### src/rtl/tqvp_cntbank_pkg.sv
// Shared constants for the PRISM counter bank: register addresses, CTRL/STATUS
// bit offsets and the maximum number of counters the register map can describe.
package tqvp_cntbank_pkg;

    // Register addresses within the 64-byte window
    localparam logic [5:0] CTRL_ADDR     = 6'h00;
    localparam logic [5:0] STATUS_ADDR   = 6'h04;
    localparam logic [5:0] MASK_ADDR     = 6'h08;
    localparam logic [5:0] PRESCALE_ADDR = 6'h0C;
    localparam logic [5:0] PRELOAD_BASE  = 6'h10;
    localparam logic [5:0] COUNT_BASE    = 6'h20;

    // Bit offsets inside CTRL / STATUS / MASK
    localparam int EN_LSB   = 0;
    localparam int AR_LSB   = 8;
    localparam int HALT_BIT = 8;

    // The map reserves room for four counters
    localparam int MAX_CNT = 4;

    // Address of the idx-th word of a per-counter register array
    function automatic logic [5:0] reg_addr(input logic [5:0] base, input int unsigned idx);
        return base + 6'(idx * 4);
    endfunction

endpackage

### src/rtl/tqvp_cntbank_chan.sv
// One down-counter channel of the PRISM counter bank: holds the preload and the
// count, applies the SW-write / load / auto-reload / decrement priority, and
// flags the cycle in which a decrement takes the count from 1 to 0.
module tqvp_cntbank_chan
    import tqvp_cntbank_pkg::*;
#(
    parameter int CNT_W = 28
) (
    input  logic             clk,
    input  logic             rst_n,
    input  logic             act,
    input  logic             tick,
    input  logic             ar,
    input  logic             dec,
    input  logic             load,
    input  logic             count_wr,
    input  logic             preload_wr,
    input  logic [CNT_W-1:0] wdata,
    output logic [CNT_W-1:0] count,
    output logic [CNT_W-1:0] preload,
    output logic             zero,
    output logic             zero_evt
);

    logic reload_now;
    logic dec_now;

    // Decode which hardware action would apply this cycle
    always_comb begin
        reload_now = act && (load || (ar && (count == '0)));
        dec_now    = act && dec && tick && (count != '0);
        // The event only fires if nothing of higher priority overrides the decrement
        zero_evt   = !count_wr && !reload_now && dec_now && (count == CNT_W'(1));
    end

    // Preload register, only changed by software
    always_ff @(posedge clk or negedge rst_n) begin
        if (!rst_n) begin
            preload <= '0;
        end else if (preload_wr) begin
            preload <= wdata;
        end
    end

    // Count register: SW write, then load/auto-reload, then saturating decrement
    always_ff @(posedge clk or negedge rst_n) begin
        if (!rst_n) begin
            count <= '0;
        end else if (count_wr) begin
            count <= wdata;
        end else if (reload_now) begin
            count <= preload;
        end else if (dec_now) begin
            count <= count - CNT_W'(1);
        end
    end

    assign zero = (count == '0);

endmodule

### src/rtl/tqvp_prism_cntbank.sv
// PRISM counter bank top: TinyQV register decode, CTRL/STATUS/MASK, halt edge
// detect, optional prescaler and the read mux around NUM_CNT counter channels.
// Optional feature: define TQVP_CNTBANK_PRESCALE_EN to add the PRESCALE register
// and the shared tick divider; otherwise every cycle is a tick.
module tqvp_prism_cntbank
    import tqvp_cntbank_pkg::*;
#(
    parameter int NUM_CNT = 2,
    parameter int CNT_W   = 28
) (
    input  logic               clk,
    input  logic               rst_n,
    input  logic [5:0]         address,
    input  logic [31:0]        data_in,
    input  logic [1:0]         data_write_n,
    input  logic [1:0]         data_read_n,
    output logic [31:0]        data_out,
    output logic               data_ready,
    input  logic               fsm_halt,
    input  logic [NUM_CNT-1:0] cnt_dec,
    input  logic [NUM_CNT-1:0] cnt_load,
    output logic [NUM_CNT-1:0] cnt_zero,
    output logic               user_interrupt
);

    logic               wr;
    logic               ctrl_wr;
    logic               status_wr;
    logic               mask_wr;

    logic [NUM_CNT-1:0] en;
    logic [NUM_CNT-1:0] ar;
    logic [NUM_CNT-1:0] zero_st;
    logic               halt_st;
    logic [NUM_CNT-1:0] mask_zero;
    logic               mask_halt;
    logic               halt_q;
    logic               halt_rise;
    logic [NUM_CNT-1:0] zero_clr;
    logic               halt_clr;

    logic [NUM_CNT-1:0] count_wr;
    logic [NUM_CNT-1:0] preload_wr;
    logic [NUM_CNT-1:0] zero_evt;
    logic [CNT_W-1:0]   count_vals   [NUM_CNT];
    logic [CNT_W-1:0]   preload_vals [NUM_CNT];

    logic               tick;
    logic               unused_bits;

    // Reads never have side effects, so the read strobe is not needed
    assign unused_bits = &{1'b0, data_read_n, data_in};
    assign data_ready  = 1'b1;

    assign wr        = (data_write_n == 2'b10);
    assign ctrl_wr   = wr && (address == CTRL_ADDR);
    assign status_wr = wr && (address == STATUS_ADDR);
    assign mask_wr   = wr && (address == MASK_ADDR);
    assign halt_rise = fsm_halt && !halt_q;

`ifdef TQVP_CNTBANK_PRESCALE_EN
    logic       prescale_wr;
    logic [7:0] prescale;
    logic [7:0] div_cnt;

    assign prescale_wr = wr && (address == PRESCALE_ADDR);

    // Shared divider: reloads from PRESCALE after reaching 0, paused while halted
    always_ff @(posedge clk or negedge rst_n) begin
        if (!rst_n) begin
            prescale <= '0;
            div_cnt  <= '0;
        end else if (prescale_wr) begin
            prescale <= data_in[7:0];
            div_cnt  <= data_in[7:0];
        end else if (!fsm_halt) begin
            div_cnt <= (div_cnt == 8'd0) ? prescale : div_cnt - 8'd1;
        end
    end

    assign tick = (div_cnt == 8'd0);
`else
    assign tick = 1'b1;
`endif

    // Counter channels with their register write strobes
    for (genvar g = 0; g < NUM_CNT; g++) begin : g_chan
        assign count_wr[g]   = wr && (address == reg_addr(COUNT_BASE, g));
        assign preload_wr[g] = wr && (address == reg_addr(PRELOAD_BASE, g));

        tqvp_cntbank_chan #(
            .CNT_W(CNT_W)
        ) u_chan (
            .clk        (clk),
            .rst_n      (rst_n),
            .act        (en[g] && !fsm_halt),
            .tick       (tick),
            .ar         (ar[g]),
            .dec        (cnt_dec[g]),
            .load       (cnt_load[g]),
            .count_wr   (count_wr[g]),
            .preload_wr (preload_wr[g]),
            .wdata      (data_in[CNT_W-1:0]),
            .count      (count_vals[g]),
            .preload    (preload_vals[g]),
            .zero       (cnt_zero[g]),
            .zero_evt   (zero_evt[g])
        );
    end

    // Previous halt level for rising-edge detection
    always_ff @(posedge clk or negedge rst_n) begin
        if (!rst_n) begin
            halt_q <= 1'b0;
        end else begin
            halt_q <= fsm_halt;
        end
    end

    // CTRL: per-counter enable and auto-reload bits
    always_ff @(posedge clk or negedge rst_n) begin
        if (!rst_n) begin
            en <= '0;
            ar <= '0;
        end else if (ctrl_wr) begin
            en <= data_in[EN_LSB +: NUM_CNT];
            ar <= data_in[AR_LSB +: NUM_CNT];
        end
    end

    // W1C clear masks for STATUS
    always_comb begin
        zero_clr = '0;
        halt_clr = 1'b0;
        if (status_wr) begin
            zero_clr = data_in[EN_LSB +: NUM_CNT];
            halt_clr = data_in[HALT_BIT];
        end
    end

    // STATUS: sticky events, a hardware set beats a simultaneous clear
    always_ff @(posedge clk or negedge rst_n) begin
        if (!rst_n) begin
            zero_st <= '0;
            halt_st <= 1'b0;
        end else begin
            zero_st <= (zero_st & ~zero_clr) | zero_evt;
            halt_st <= (halt_st & ~halt_clr) | halt_rise;
        end
    end

    // MASK: interrupt enables, same layout as STATUS
    always_ff @(posedge clk or negedge rst_n) begin
        if (!rst_n) begin
            mask_zero <= '0;
            mask_halt <= 1'b0;
        end else if (mask_wr) begin
            mask_zero <= data_in[EN_LSB +: NUM_CNT];
            mask_halt <= data_in[HALT_BIT];
        end
    end

    assign user_interrupt = |(zero_st & mask_zero) || (halt_st && mask_halt);

    // Read mux: unmapped addresses and unimplemented bits read as zero
    always_comb begin
        data_out = '0;
        if (address == CTRL_ADDR) begin
            data_out[EN_LSB +: NUM_CNT] = en;
            data_out[AR_LSB +: NUM_CNT] = ar;
        end else if (address == STATUS_ADDR) begin
            data_out[EN_LSB +: NUM_CNT] = zero_st;
            data_out[HALT_BIT]          = halt_st;
        end else if (address == MASK_ADDR) begin
            data_out[EN_LSB +: NUM_CNT] = mask_zero;
            data_out[HALT_BIT]          = mask_halt;
        end
`ifdef TQVP_CNTBANK_PRESCALE_EN
        if (address == PRESCALE_ADDR) begin
            data_out[7:0] = prescale;
        end
`endif
        for (int unsigned i = 0; i < NUM_CNT; i++) begin
            if (address == reg_addr(PRELOAD_BASE, i)) begin
                data_out = 32'(preload_vals[i]);
            end
            if (address == reg_addr(COUNT_BASE, i)) begin
                data_out = 32'(count_vals[i]);
            end
        end
    end

endmodule

### config.mk
export PLATFORM = ihp-sg13g2
export DESIGN_NAME = tqvp_prism_cntbank
export DESIGN_NICKNAME = d
export VERILOG_FILES = /design/src/rtl/tqvp_cntbank_pkg.sv /design/src/rtl/tqvp_cntbank_chan.sv /design/src/rtl/tqvp_prism_cntbank.sv
export SDC_FILE = /design/constraint.sdc
export NUM_CORES = 1
export LEC_CHECK = 0
export ABC_AREA = 1
export BUFFER_PORTS_ARGS = -buffer_cell sg13g2_buf_2
export CAP_MARGIN = 20
export CORE_ASPECT_RATIO = 2
export CORE_MARGIN = 17
export CORE_UTILIZATION = 40
export DETAILED_ROUTE_END_ITERATION = 12
export PLACE_DENSITY_LB_ADDON = 0.08
export SYNTH_ARGS = -nofsm -noshare
export SYNTH_HDL_FRONTEND = slang
export SYNTH_SLANG_ARGS = --single-unit
### constraint.sdc
create_clock -name clk -period 3.5 [get_ports clk]
set_input_delay 0.175 -clock clk [delete_from_list [all_inputs] [get_ports clk]]
set_output_delay 0.175 -clock clk [all_outputs]
set_load 0.01 [all_outputs]
==> metrics.txt, run 1 <==
failing checks max-fanout violations; Worst R2R Start g_chan[1].u_chan.count[1]; Post-CTS Resized 0; FF-to-FF setup slack 910 ps; final setup margin 908 ps; Max clock buf depth 3; Post-synth top cells 343 x nand2_1, 123 x dfrbpq_1, 118 x o21ai_1; n_taps 0; ys flop type dfrbpq_1; layout cell share with drive strength beyond 1 0.137; RSZ-0062 raised after global routing false; Sink Count 123; die width 168 um; post-place setup slack 972 ps; worst rel slew slack 0.817; WL/cell 30.8 um; Starting DRT DRC Count 599; vias in the first global route 7606; CP required 3750 ps; P_leak 1260 nW; Clock transition at path regs 20 ps; initial antenna violation count 0; Metal3 Wirelength 15.6 mm; GRT overflow 0; average cell area after synthesis 13.1 um^2; final net count 1302; worst hold start data_in[27]; final slew viol count 0; area of the multi-input gates 7020 um^2; Die Span Y 303 um; CTS H-Tree Depth 5; Row Count 70; core region area 35400 um^2; final instance area 16500 um^2; CP delay by family, top simple AND/OR/NAND/NOR gates; IO Pins 85; slowest stage delay, CP 260 ps; drt first pass iters 4; CP startpoint kind register; Max-cap violations 0; Synth cell types 34; fin crit period 2590 ps; Initial Util 0.408; hold crit path type in -> reg; Critical Path Start g_chan[1].u_chan.count[1]; largest net degree at the start of global routing 17; area of the mapped netlist 14500 um^2; WP buf/inv 3; GRT Total Usage 0.103; gpl congestion 0.501; post-synthesis register bit count 123; Fillers 2253; Layout Skew 15.2 ps; Final Hold Fails 0; first-pass GRT wire length 57.1 mm; Cells after Synth 1102; Metal4 WL post-DR 1.87 mm; Via Count 7940; crit path max fanout 8; worst-margin pin slew 460 ps; count leader, synth nand2_1; Critical Path Most Common Cell nand2_1; CTS tree done; largest cells by area after synthesis dfrbpq_1 42%, nand2_1 17%, o21ai_1 7.4%; Total Power 4.96 mW; cell taking the most area after synthesis dfrbpq_1; CP arrival 2840 ps; Power Dens Cells 301 nW/um^2; CTS Root Cell buf_8; antenna viol nets, final 0; worst IR drop on VDD 8.68 mV; top-area cell type share of the netlist area 0.417; final wirelength 38.6 mm; number of inserted diodes 0; CP Cell Sequence nor2_2 -> nand2_2 -> nor2_2 -> nand3_1 -> nor2b_2 -> nand3_1 -> nand2_1 -> nand2_1 -> nand2_1 -> nor2_1 -> buf_2 -> buf_1 -> buf_1 -> a21oi_1 -> nand2_1 -> nand2_1; die area 51000 um^2; wire length on Metal2 21.1 mm; Seq/Total Area, Yosys 0.417; max-fanout violation count 1; status complete, but fails checks; Worst path slowest cell nand2_1; Clock Latency Late Sink 380 ps; # port buffers 73; Top Metal Used Metal5; P&R area growth vs syn 13.9%; sequential cell area 6030 um^2; crit path kind reg -> reg; Vias/cell 6.32; Yosys warnings 1; setup_tns 0 ps; Final HPWL DP 30.7 mm; Crit. End Element register; Residual DRC 0; Finish-stage setup viols 0; CTS Buf Count 49; Cell Area, Placed 14900 um^2; fin crit share 0.741; Max Fclk 386 MHz
[metrics by stage]
step | hold slack, ps | instances | utilization
3_5_place_dp | 251 | 1201 | 0.421
6_report | 39.4 | 1256 | 0.465
5_1_grt | 11.7 | 1256 | 0.465
4_1_cts | 16.9 | 1256 | 0.465
2_1_floorplan | 207 | 1105 | -
3_3_place_gp | 244 | 1201 | 0.421
[tightest hold or removal path: cells and delay by family]
family | cells | cell delay [ps]
buffers and inverters | 2 | 130
AO/OA/AOI/OAI | 1 | 70
[layout by cell type (no fill, tap or decap), types with 9 or more instances in the layout]
cell	netlist	layout
nand2_1	343	343
dfrbpq_1	123	123
o21ai_1	118	118
inv_1	87	92
buf_1	38	90
nor2_1	75	75
buf_2	3	74
nand3_1	71	71
a22oi_1	52	52
a21oi_1	38	38
buf_8	18	33
nand2_2	23	23
xnor2_1	16	16
buf_16	1	16
nand4_1	13	13
nand2b_1	11	11
nor3_1	11	11
nor2b_1	10	10
a21oi_2	9	9
[routing by layer]
| layer | up-vias | global-route usage |
|---|---|---|
| Metal1 | 3995 | - |
| Metal5 | - | 0 |
| Metal3 | 280 | 0.147 |
| Metal4 | 2 | 0.00139 |
| Metal2 | 3663 | 0.276 |
[final timing paths]
check / to / depth (start not counted)
min in group asynchronous: zero_st[1] / 1
max reg2reg: g_chan[1].u_chan.count[10] / 16
max: g_chan[1].u_chan.count[10] / 16
min: g_chan[1].u_chan.preload[27] / 3
min reg2reg: halt_st / 1
max in group asynchronous: g_chan[1].u_chan.preload[21] / 4
[sequential cells by signal, indices dropped and copies added (netlist names)]
| name | count |
|---|---|
| halt_st | 1 |
| en | 2 |
| mask_zero | 2 |
| mask_halt | 1 |
| zero_st | 2 |
| g_chan.u_chan.count | 56 |
| halt_q | 1 |
| g_chan.u_chan.preload | 56 |
| ar | 2 |
[cell families after synthesis]
kind of cell / count (synthesis) / synth area share
other cells: 2 / 0.00100
buf+inv: 160 / 0.0970
compound gates: 218 / 0.147
flops: 123 / 0.417
xor+xnor: 19 / 0.0191
simple gates: 580 / 0.320
[power by group]
group          internal [mW]  switching (mW)
Sequential              2.18           0.165
Clock                   1.36           0.569
Combinational          0.279           0.405
Total                   3.82            1.14
[cell type report]
cell class	instances	area share
flip-flops and latches	123	0.366
inverters	92	0.0312
multi-input cells	817	0.426
repair buffers	165	0.0814
clock buffers	49	0.0913
tie cells	5	0.00220
clock inverters	5	0.00165
[what timing repair did]
action / in CTS / in global routing
hold endpoints to repair: 2 / 0
setup buffers: 0 / 0
hold buffers: 1 / 0
Note: power is estimated with default switching activity, not from simulation.
==> inputs of run 2 (changes only) <==
- clock period: 3.5 -> 2.3 ns (I/O delays scaled with it)
==> run 2 against run 1 <==
The run still ends with max-fanout violations unresolved. Power up 53%. Core utilization up 1.9 points. Non-clock buffer count up 57. Cell count up 4.5%. Worst hold slack worse by 26 ps. Sequential share of layout area down 1.5 points. Worst setup slack worse by 700 ps. Via count up 2.7%. Clock power up 52%. Cell area up 4.2%. Highest routed layer unchanged.
==> metrics.txt, run 2 (synthesized netlist as in run 1, its figures left out) <==
final setup margin 208 ps (-700 ps); core region area 35400 um^2 (unchanged); final instance area 17200 um^2 (+4.2%); Vias/cell 6.21 (-1.8%); Critical Path Start g_chan[0].u_chan.count[17]; Final Hold Fails 0 (unchanged); Starting DRT DRC Count 633 (+5.7%); final core area utilization 0.484 (+0.0193); IO Pins 85 (unchanged); RSZ-0062 raised after global routing false; CTS Root Cell buf_8; CTS tree done; Sink Count 123 (unchanged); worst rel slew slack 0.847 (+0.0305); fin crit period 2090 ps (-500 ps); Via Count 8151 (+2.7%); Metal3 Wirelength 16.0 mm (+2.5%); hold crit path type in -> reg; Initial Util 0.408 (unchanged); number of inserted diodes 0 (unchanged); final net count 1359 (+4.4%); first-pass GRT wire length 58.7 mm (+2.8%); P_leak 1220 nW (-3.0%); layout cell share with drive strength beyond 1 0.144 (+0.00700); Power Dens Cells 442 nW/um^2 (+47%); crit path kind reg -> reg; Metal4 WL post-DR 1.87 mm (-0.32%); CP required 2550 ps (-1200 ps); worst IR drop on VDD 37.5 mV (+330%); Max clock buf depth 3 (unchanged); FF-to-FF setup slack 210 ps (-700 ps); CP startpoint kind register; largest net degree at the start of global routing 17 (unchanged); CTS Buf Count 49 (unchanged); wire length on Metal2 21.2 mm (+0.21%); final slew viol count 0 (unchanged); biggest registers after layout g_chan.u_chan.count x56, g_chan.u_chan.preload x56; Max-cap violations 0 (unchanged); Clk pwr share 0.387 (-0.002); fin crit share 0.910 (+0.169); Post-CTS Resized 0 (unchanged); post-place setup slack 222 ps (-750 ps); Total Power 7.58 mW (+53%); worst-margin pin slew 383 ps (-76.6 ps); most common cell after layout, fill and taps aside nand2_1; Comb pwr share 0.143 (+0.005); Finish-stage setup viols 0 (unchanged); Residual DRC 0 (unchanged); antenna viol nets, final 0 (unchanged); setup_tns 0 ps (unchanged); worst r2r path cells 12 (-4); GRT Total Usage 0.104 (+0.00163); Power Internal 5.84 mW (+53%); final wirelength 39.1 mm (+1.2%); gpl congestion 0.488 (-2.6%); Reg power frac 0.471 (-0.002); initial antenna violation count 0 (unchanged); Die Span Y 303 um (unchanged); drt first pass iters 4 (unchanged); r2r endpoint g_chan[0].u_chan.count[8]; Layout Skew 6.47 ps (-8.78 ps); die area 51000 um^2 (unchanged); switching share of power 0.229 (-0.00115); n_taps 0 (unchanged); Clock transition at path regs 20 ps (about the same); CTS H-Tree Depth 5 (unchanged); # port buffers 73 (unchanged); P&R area growth vs syn 18.6%; CP arrival 2350 ps (-490 ps); die width 168 um (unchanged); crit path max fanout 8 (unchanged); failing checks max-fanout violations; Fillers 2250 (-0.13%); max-fanout violation count 1 (unchanged); Worst R2R Start g_chan[0].u_chan.count[17]; status complete, but fails checks; Crit. End Element register; WL/cell 29.8 um (-3.2%); most frequent cells in the layout 343 x nand2_1, 123 x dfrbpq_1, 118 x o21ai_1; vias in the first global route 7878 (+3.6%); Clock Latency Late Sink 370 ps (about the same); Final HPWL DP 31.0 mm (+1.1%); GRT overflow 0 (unchanged); Setup crit end g_chan[0].u_chan.count[8]; P_sw 1.73 mW (+52%); Max Fclk 478 MHz (+24%); Cell Area, Placed 15200 um^2 (+2.2%); Row Count 70 (unchanged)
==> run 2: cell types whose count changed in the layout (fill, tap and decap cells not counted), sizes merged <==
cell and change:
buf +35, dlygate4sd3 +22
==> run 2: how the worst min path moves through the flow <==
stage               slack (ps)                            to         from  cells past startpoint
floorplan                  150                        halt_q     fsm_halt                      0
global route                 8  g_chan[1].u_chan.preload[14]  data_in[14]                      3
detailed placement         250                       halt_st       halt_q                      1
finish                      10  g_chan[1].u_chan.preload[14]  data_in[14]                      3
global placement           250                       halt_st       halt_q                      1
CTS                          5  g_chan[1].u_chan.preload[14]  data_in[14]                      3
==> run 2: layer usage <==
metal | GRT usage | part of all wire
Metal4 | 0.00435 | 0.048
Metal3 | 0.151 | 0.41
Metal5 | 0 | 0.0012
Metal2 | 0.276 | 0.54
==> run 2: worst max-delay path, stage by stage, from the launching register on <==
cell	delay, ps
dfrbpq_1	220
nor2_1	180
nand3_1	190
nor3_1	350
inv_1	100
nor2_2	110
buf_1	120
nor2_2	60
nor2_2	190
buf_1	230
buf_1	120
nand2_1	50
nand2_1	40
==> run 2: per-stage QoR <==
stage | hold WS (ps) | instances
2_1_floorplan | 147 | 1105
3_3_place_gp | 250 | 1236
3_5_place_dp | 253 | 1236
4_1_cts | 5.46 | 1313
5_1_grt | 7.80 | 1313
6_report | 12.9 | 1313
==> run 2: repair_timing <==
| action | 4_1_cts | 5_1_grt |
|---|---|---|
| setup endpoints to repair | 0 | 0 |
| setup buffers | 0 | 0 |
| hold buffers | 23 | 0 |
| endpoints found under the hold margin | 47 | 0 |
==> run 2: layout make-up <==
class / instances / area, um^2 / share of cell area
Tie cell: 5 / 36.3 / 0.00212
Sequential cell: 123 / 6030 / 0.351
Inverter: 92 / 513 / 0.0299
Clock inverter: 5 / 27.2 / 0.00159
Timing Repair Buffer: 222 / 2020 / 0.118
Multi-Input combinational cell: 817 / 7020 / 0.409
Clock buffer: 49 / 1500 / 0.0877
==> run 2: power by group through the flow <==
stage / clock [mW] / combinational [mW] / sequential [mW]
after global placement: 0 / 1.04 / 3.59
after global routing: 3.08 / 1.21 / 3.60
final: 2.93 / 1.08 / 3.57
after detailed placement: 0 / 1.04 / 3.59
after CTS: 2.95 / 1.07 / 3.57
after floorplan: 0 / 0.794 / 3.49
==> inputs of run 3 (changes only) <==
- ABC_AREA: 1 -> default
==> run 3 against run 2 <==
Routed wire length up 4.4%. Worst hold slack better by 15 ps. Critical path type unchanged. Via count down 2.3%. Synthesized cell count down 18%. Sequential cell count unchanged. Non-clock buffer count down 12. Fmax up 4.5%. Area after synthesis down 3.7%. Cell area down 3.1%. Cell count down 18%. Sequential share of layout area up 1.1 points. The flow still finishes with violations (max-fanout violations). Critical endpoint is now g_chan[0].u_chan.count[15].
==> metrics.txt, run 3 <==
Max clock buf depth 3 (unchanged); final setup margin 297 ps (+89.6 ps); average cell area after synthesis 15.5 um^2 (+18%); top-area cell type share of the netlist area 0.432 (+0.0159); Post-Layout Cell Count 1073 (-18%); wire length on Metal2 21.3 mm (+0.48%); count leader, synth dfrbpq_1; # port buffers 73 (unchanged); CP startpoint kind register; IO Pins 85 (unchanged); post-place setup slack 346 ps (+124 ps); GRT Metal2 Usage 0.311 (+0.0347); Finish-stage setup viols 0 (unchanged); Vias/cell 7.42 (+20%); cell count after placement 991 (-20%); Synth cell types 36 (+5.9%); Post-synth top cells 123 x dfrbpq_1, 94 x o21ai_1, 90 x nand2_1; Layout Skew 6.98 ps (+0.508 ps); Yosys warnings 1 (unchanged); most common cell after layout, fill and taps aside dfrbpq_1; CTS Root Cell buf_8; area of the mapped netlist 13900 um^2 (-3.7%); CP arrival 2230 ps (-120 ps); Residual DRC 0 (unchanged); Starting DRT DRC Count 606 (-4.3%); most frequent cells in the layout 123 x dfrbpq_1, 97 x buf_1, 94 x o21ai_1; ys flop type dfrbpq_1; fin crit period 2000 ps (-89.6 ps); Max Fclk 499 MHz (+4.5%); Seq/Total Area, Yosys 0.432 (+0.0159); CTS H-Tree Depth 5 (unchanged); Metal4 usage 0.0134 (+0.00906); crit path kind reg -> reg; status complete, but fails checks; Metal3 Resource Use GR 0.144 (-0.00671); Total Power 8.06 mW (+6.4%); Clock Latency Late Sink 370 ps (about the same); largest net degree at the start of global routing 17 (unchanged); drt first pass iters 5 (+1); cell taking the most area after synthesis dfrbpq_1; Row Count 69 (-1.4%); layout cell share with drive strength beyond 1 0.137 (-0.00695); GRT Total Usage 0.111 (+0.00697); max-fanout violation count 1 (unchanged); Metal4 WL post-DR 3.81 mm (+100%); RSZ-0062 raised after global routing false; crit path max fanout 6 (-2); CTS Buf Count 49 (unchanged); number of inserted diodes 0 (unchanged); die area 49500 um^2 (-3.1%); fin crit share 0.871 (-0.0390); largest cells by area after synthesis dfrbpq_1 43%, a22oi_1 6.6%, o21ai_1 6.1%; setup_tns 0 ps (unchanged); worst IR drop on VDD 6.49 mV (-83%); Sink Count 123 (unchanged); Crit. End Element register; Max-cap violations 0 (unchanged); Initial Util 0.406 (-0.00197); Cells after Synth 901 (-18%); final core area utilization 0.484 (about the same); Fillers 2060 (-8.4%); core region area 34300 um^2 (-3.2%); first-pass GRT wire length 60.3 mm (+2.7%); CP required 2520 ps (-30 ps); Via Count 7964 (-2.3%); antenna viol nets, final 0 (unchanged); failing checks max-fanout violations; biggest registers after layout g_chan.u_chan.count x56, g_chan.u_chan.preload x56; Hold-fix buffers, CTS 28 (+22%); Die Span Y 298 um (-1.6%); gpl congestion 0.494 (+1.2%); Final Hold Fails 0 (unchanged); GRT overflow 0 (unchanged); Clock transition at path regs 20 ps (about the same); Post-CTS Resized 0 (unchanged); vias in the first global route 7726 (-1.9%); worst rel slew slack 0.843 (-0.00412); Final HPWL DP 32.5 mm (+4.9%); Power Dens Cells 485 nW/um^2 (+9.8%); initial antenna violation count 0 (unchanged); setup bufs post-CTS 0 (unchanged); final wirelength 40.8 mm (+4.4%); CTS tree done; busiest grt layer Metal2; Metal3 Wirelength 15.6 mm (-2.2%); final net count 1119 (-18%); P_leak 1200 nW (-1.8%); WL/cell 38.0 um (+28%); worst-margin pin slew 394 ps (+10.3 ps); die width 166 um (-1.5%); post-synthesis register bit count 123 (unchanged); hold crit path type in -> reg; n_taps 0 (unchanged); final slew viol count 0 (unchanged); P&R area growth vs syn 19.2%
[run 3: area by class of cell]
class	count	area (um^2)	area share
Inverter	32	174	0.0105
Timing Repair Buffer	210	1960	0.118
Tie cell	5	36.3	0.00218
Multi-Input combinational cell	649	6890	0.415
Clock buffer	49	1500	0.0905
Clock inverter	5	27.2	0.00164
Sequential cell	123	6030	0.363
[run 3: power breakdown]
group          switching (mW)  internal [mW]
registers               0.395           3.50
clock network           0.851           2.06
logic                   0.715          0.532
total                    1.96           6.10
[run 3: per-stage QoR]
step | hold WS [ps] | area, um^2
detailed placement | 243 | 14600
global route | 25.5 | 16600
CTS | 17.0 | 16600
finish | 28.0 | 16600
floorplan | 147 | 14000
global placement | 242 | 14600
[run 3: path summary, 6_finish.rpt]
path                                      startpoint                           end  slack, ps  cells after the start
setup / recovery           g_chan[0].u_chan.count[6]    g_chan[0].u_chan.count[15]        300                      7
hold / removal                           data_in[27]    g_chan[0].u_chan.count[27]         30                      3
setup reg to reg           g_chan[0].u_chan.count[6]    g_chan[0].u_chan.count[15]        300                      7
hold reg to reg                               halt_q                       halt_st        260                      1
max in group asynchronous                      rst_n  g_chan[0].u_chan.preload[10]       1580                      4
min in group asynchronous                      rst_n     g_chan[0].u_chan.count[0]        210                      2
[run 3: cells by family (layout without fill, tap and decap cells)]
| kind of cell | after synthesis | count (layout) | synth area share |
|---|---|---|---|
| flops | 123 | 123 | 0.432 |
| mux | 46 | 46 | 0.0599 |
| buf+inv | 127 | 296 | 0.0723 |
| compound gates | 252 | 252 | 0.189 |
| other cells | 2 | 5 | 0.00104 |
| xor+xnor | 30 | 30 | 0.0313 |
| simple gates | 321 | 321 | 0.214 |
[run 3: per-layer routing]
layer,part of all wire,vias to the layer above
Metal1,-,3712
Metal4,0.093,10
Metal5,0.0013,-
Metal2,0.52,3818
Metal3,0.38,424
[run 3: critical path, cell delays in order (launching register included)]
cell and delay [ps]:
dfrbpq_1 200, nor4_1 370, nand3_1 340, or4_1 360, nand2_1 170, buf_1 180, nor4_1 80, nor4_1 150
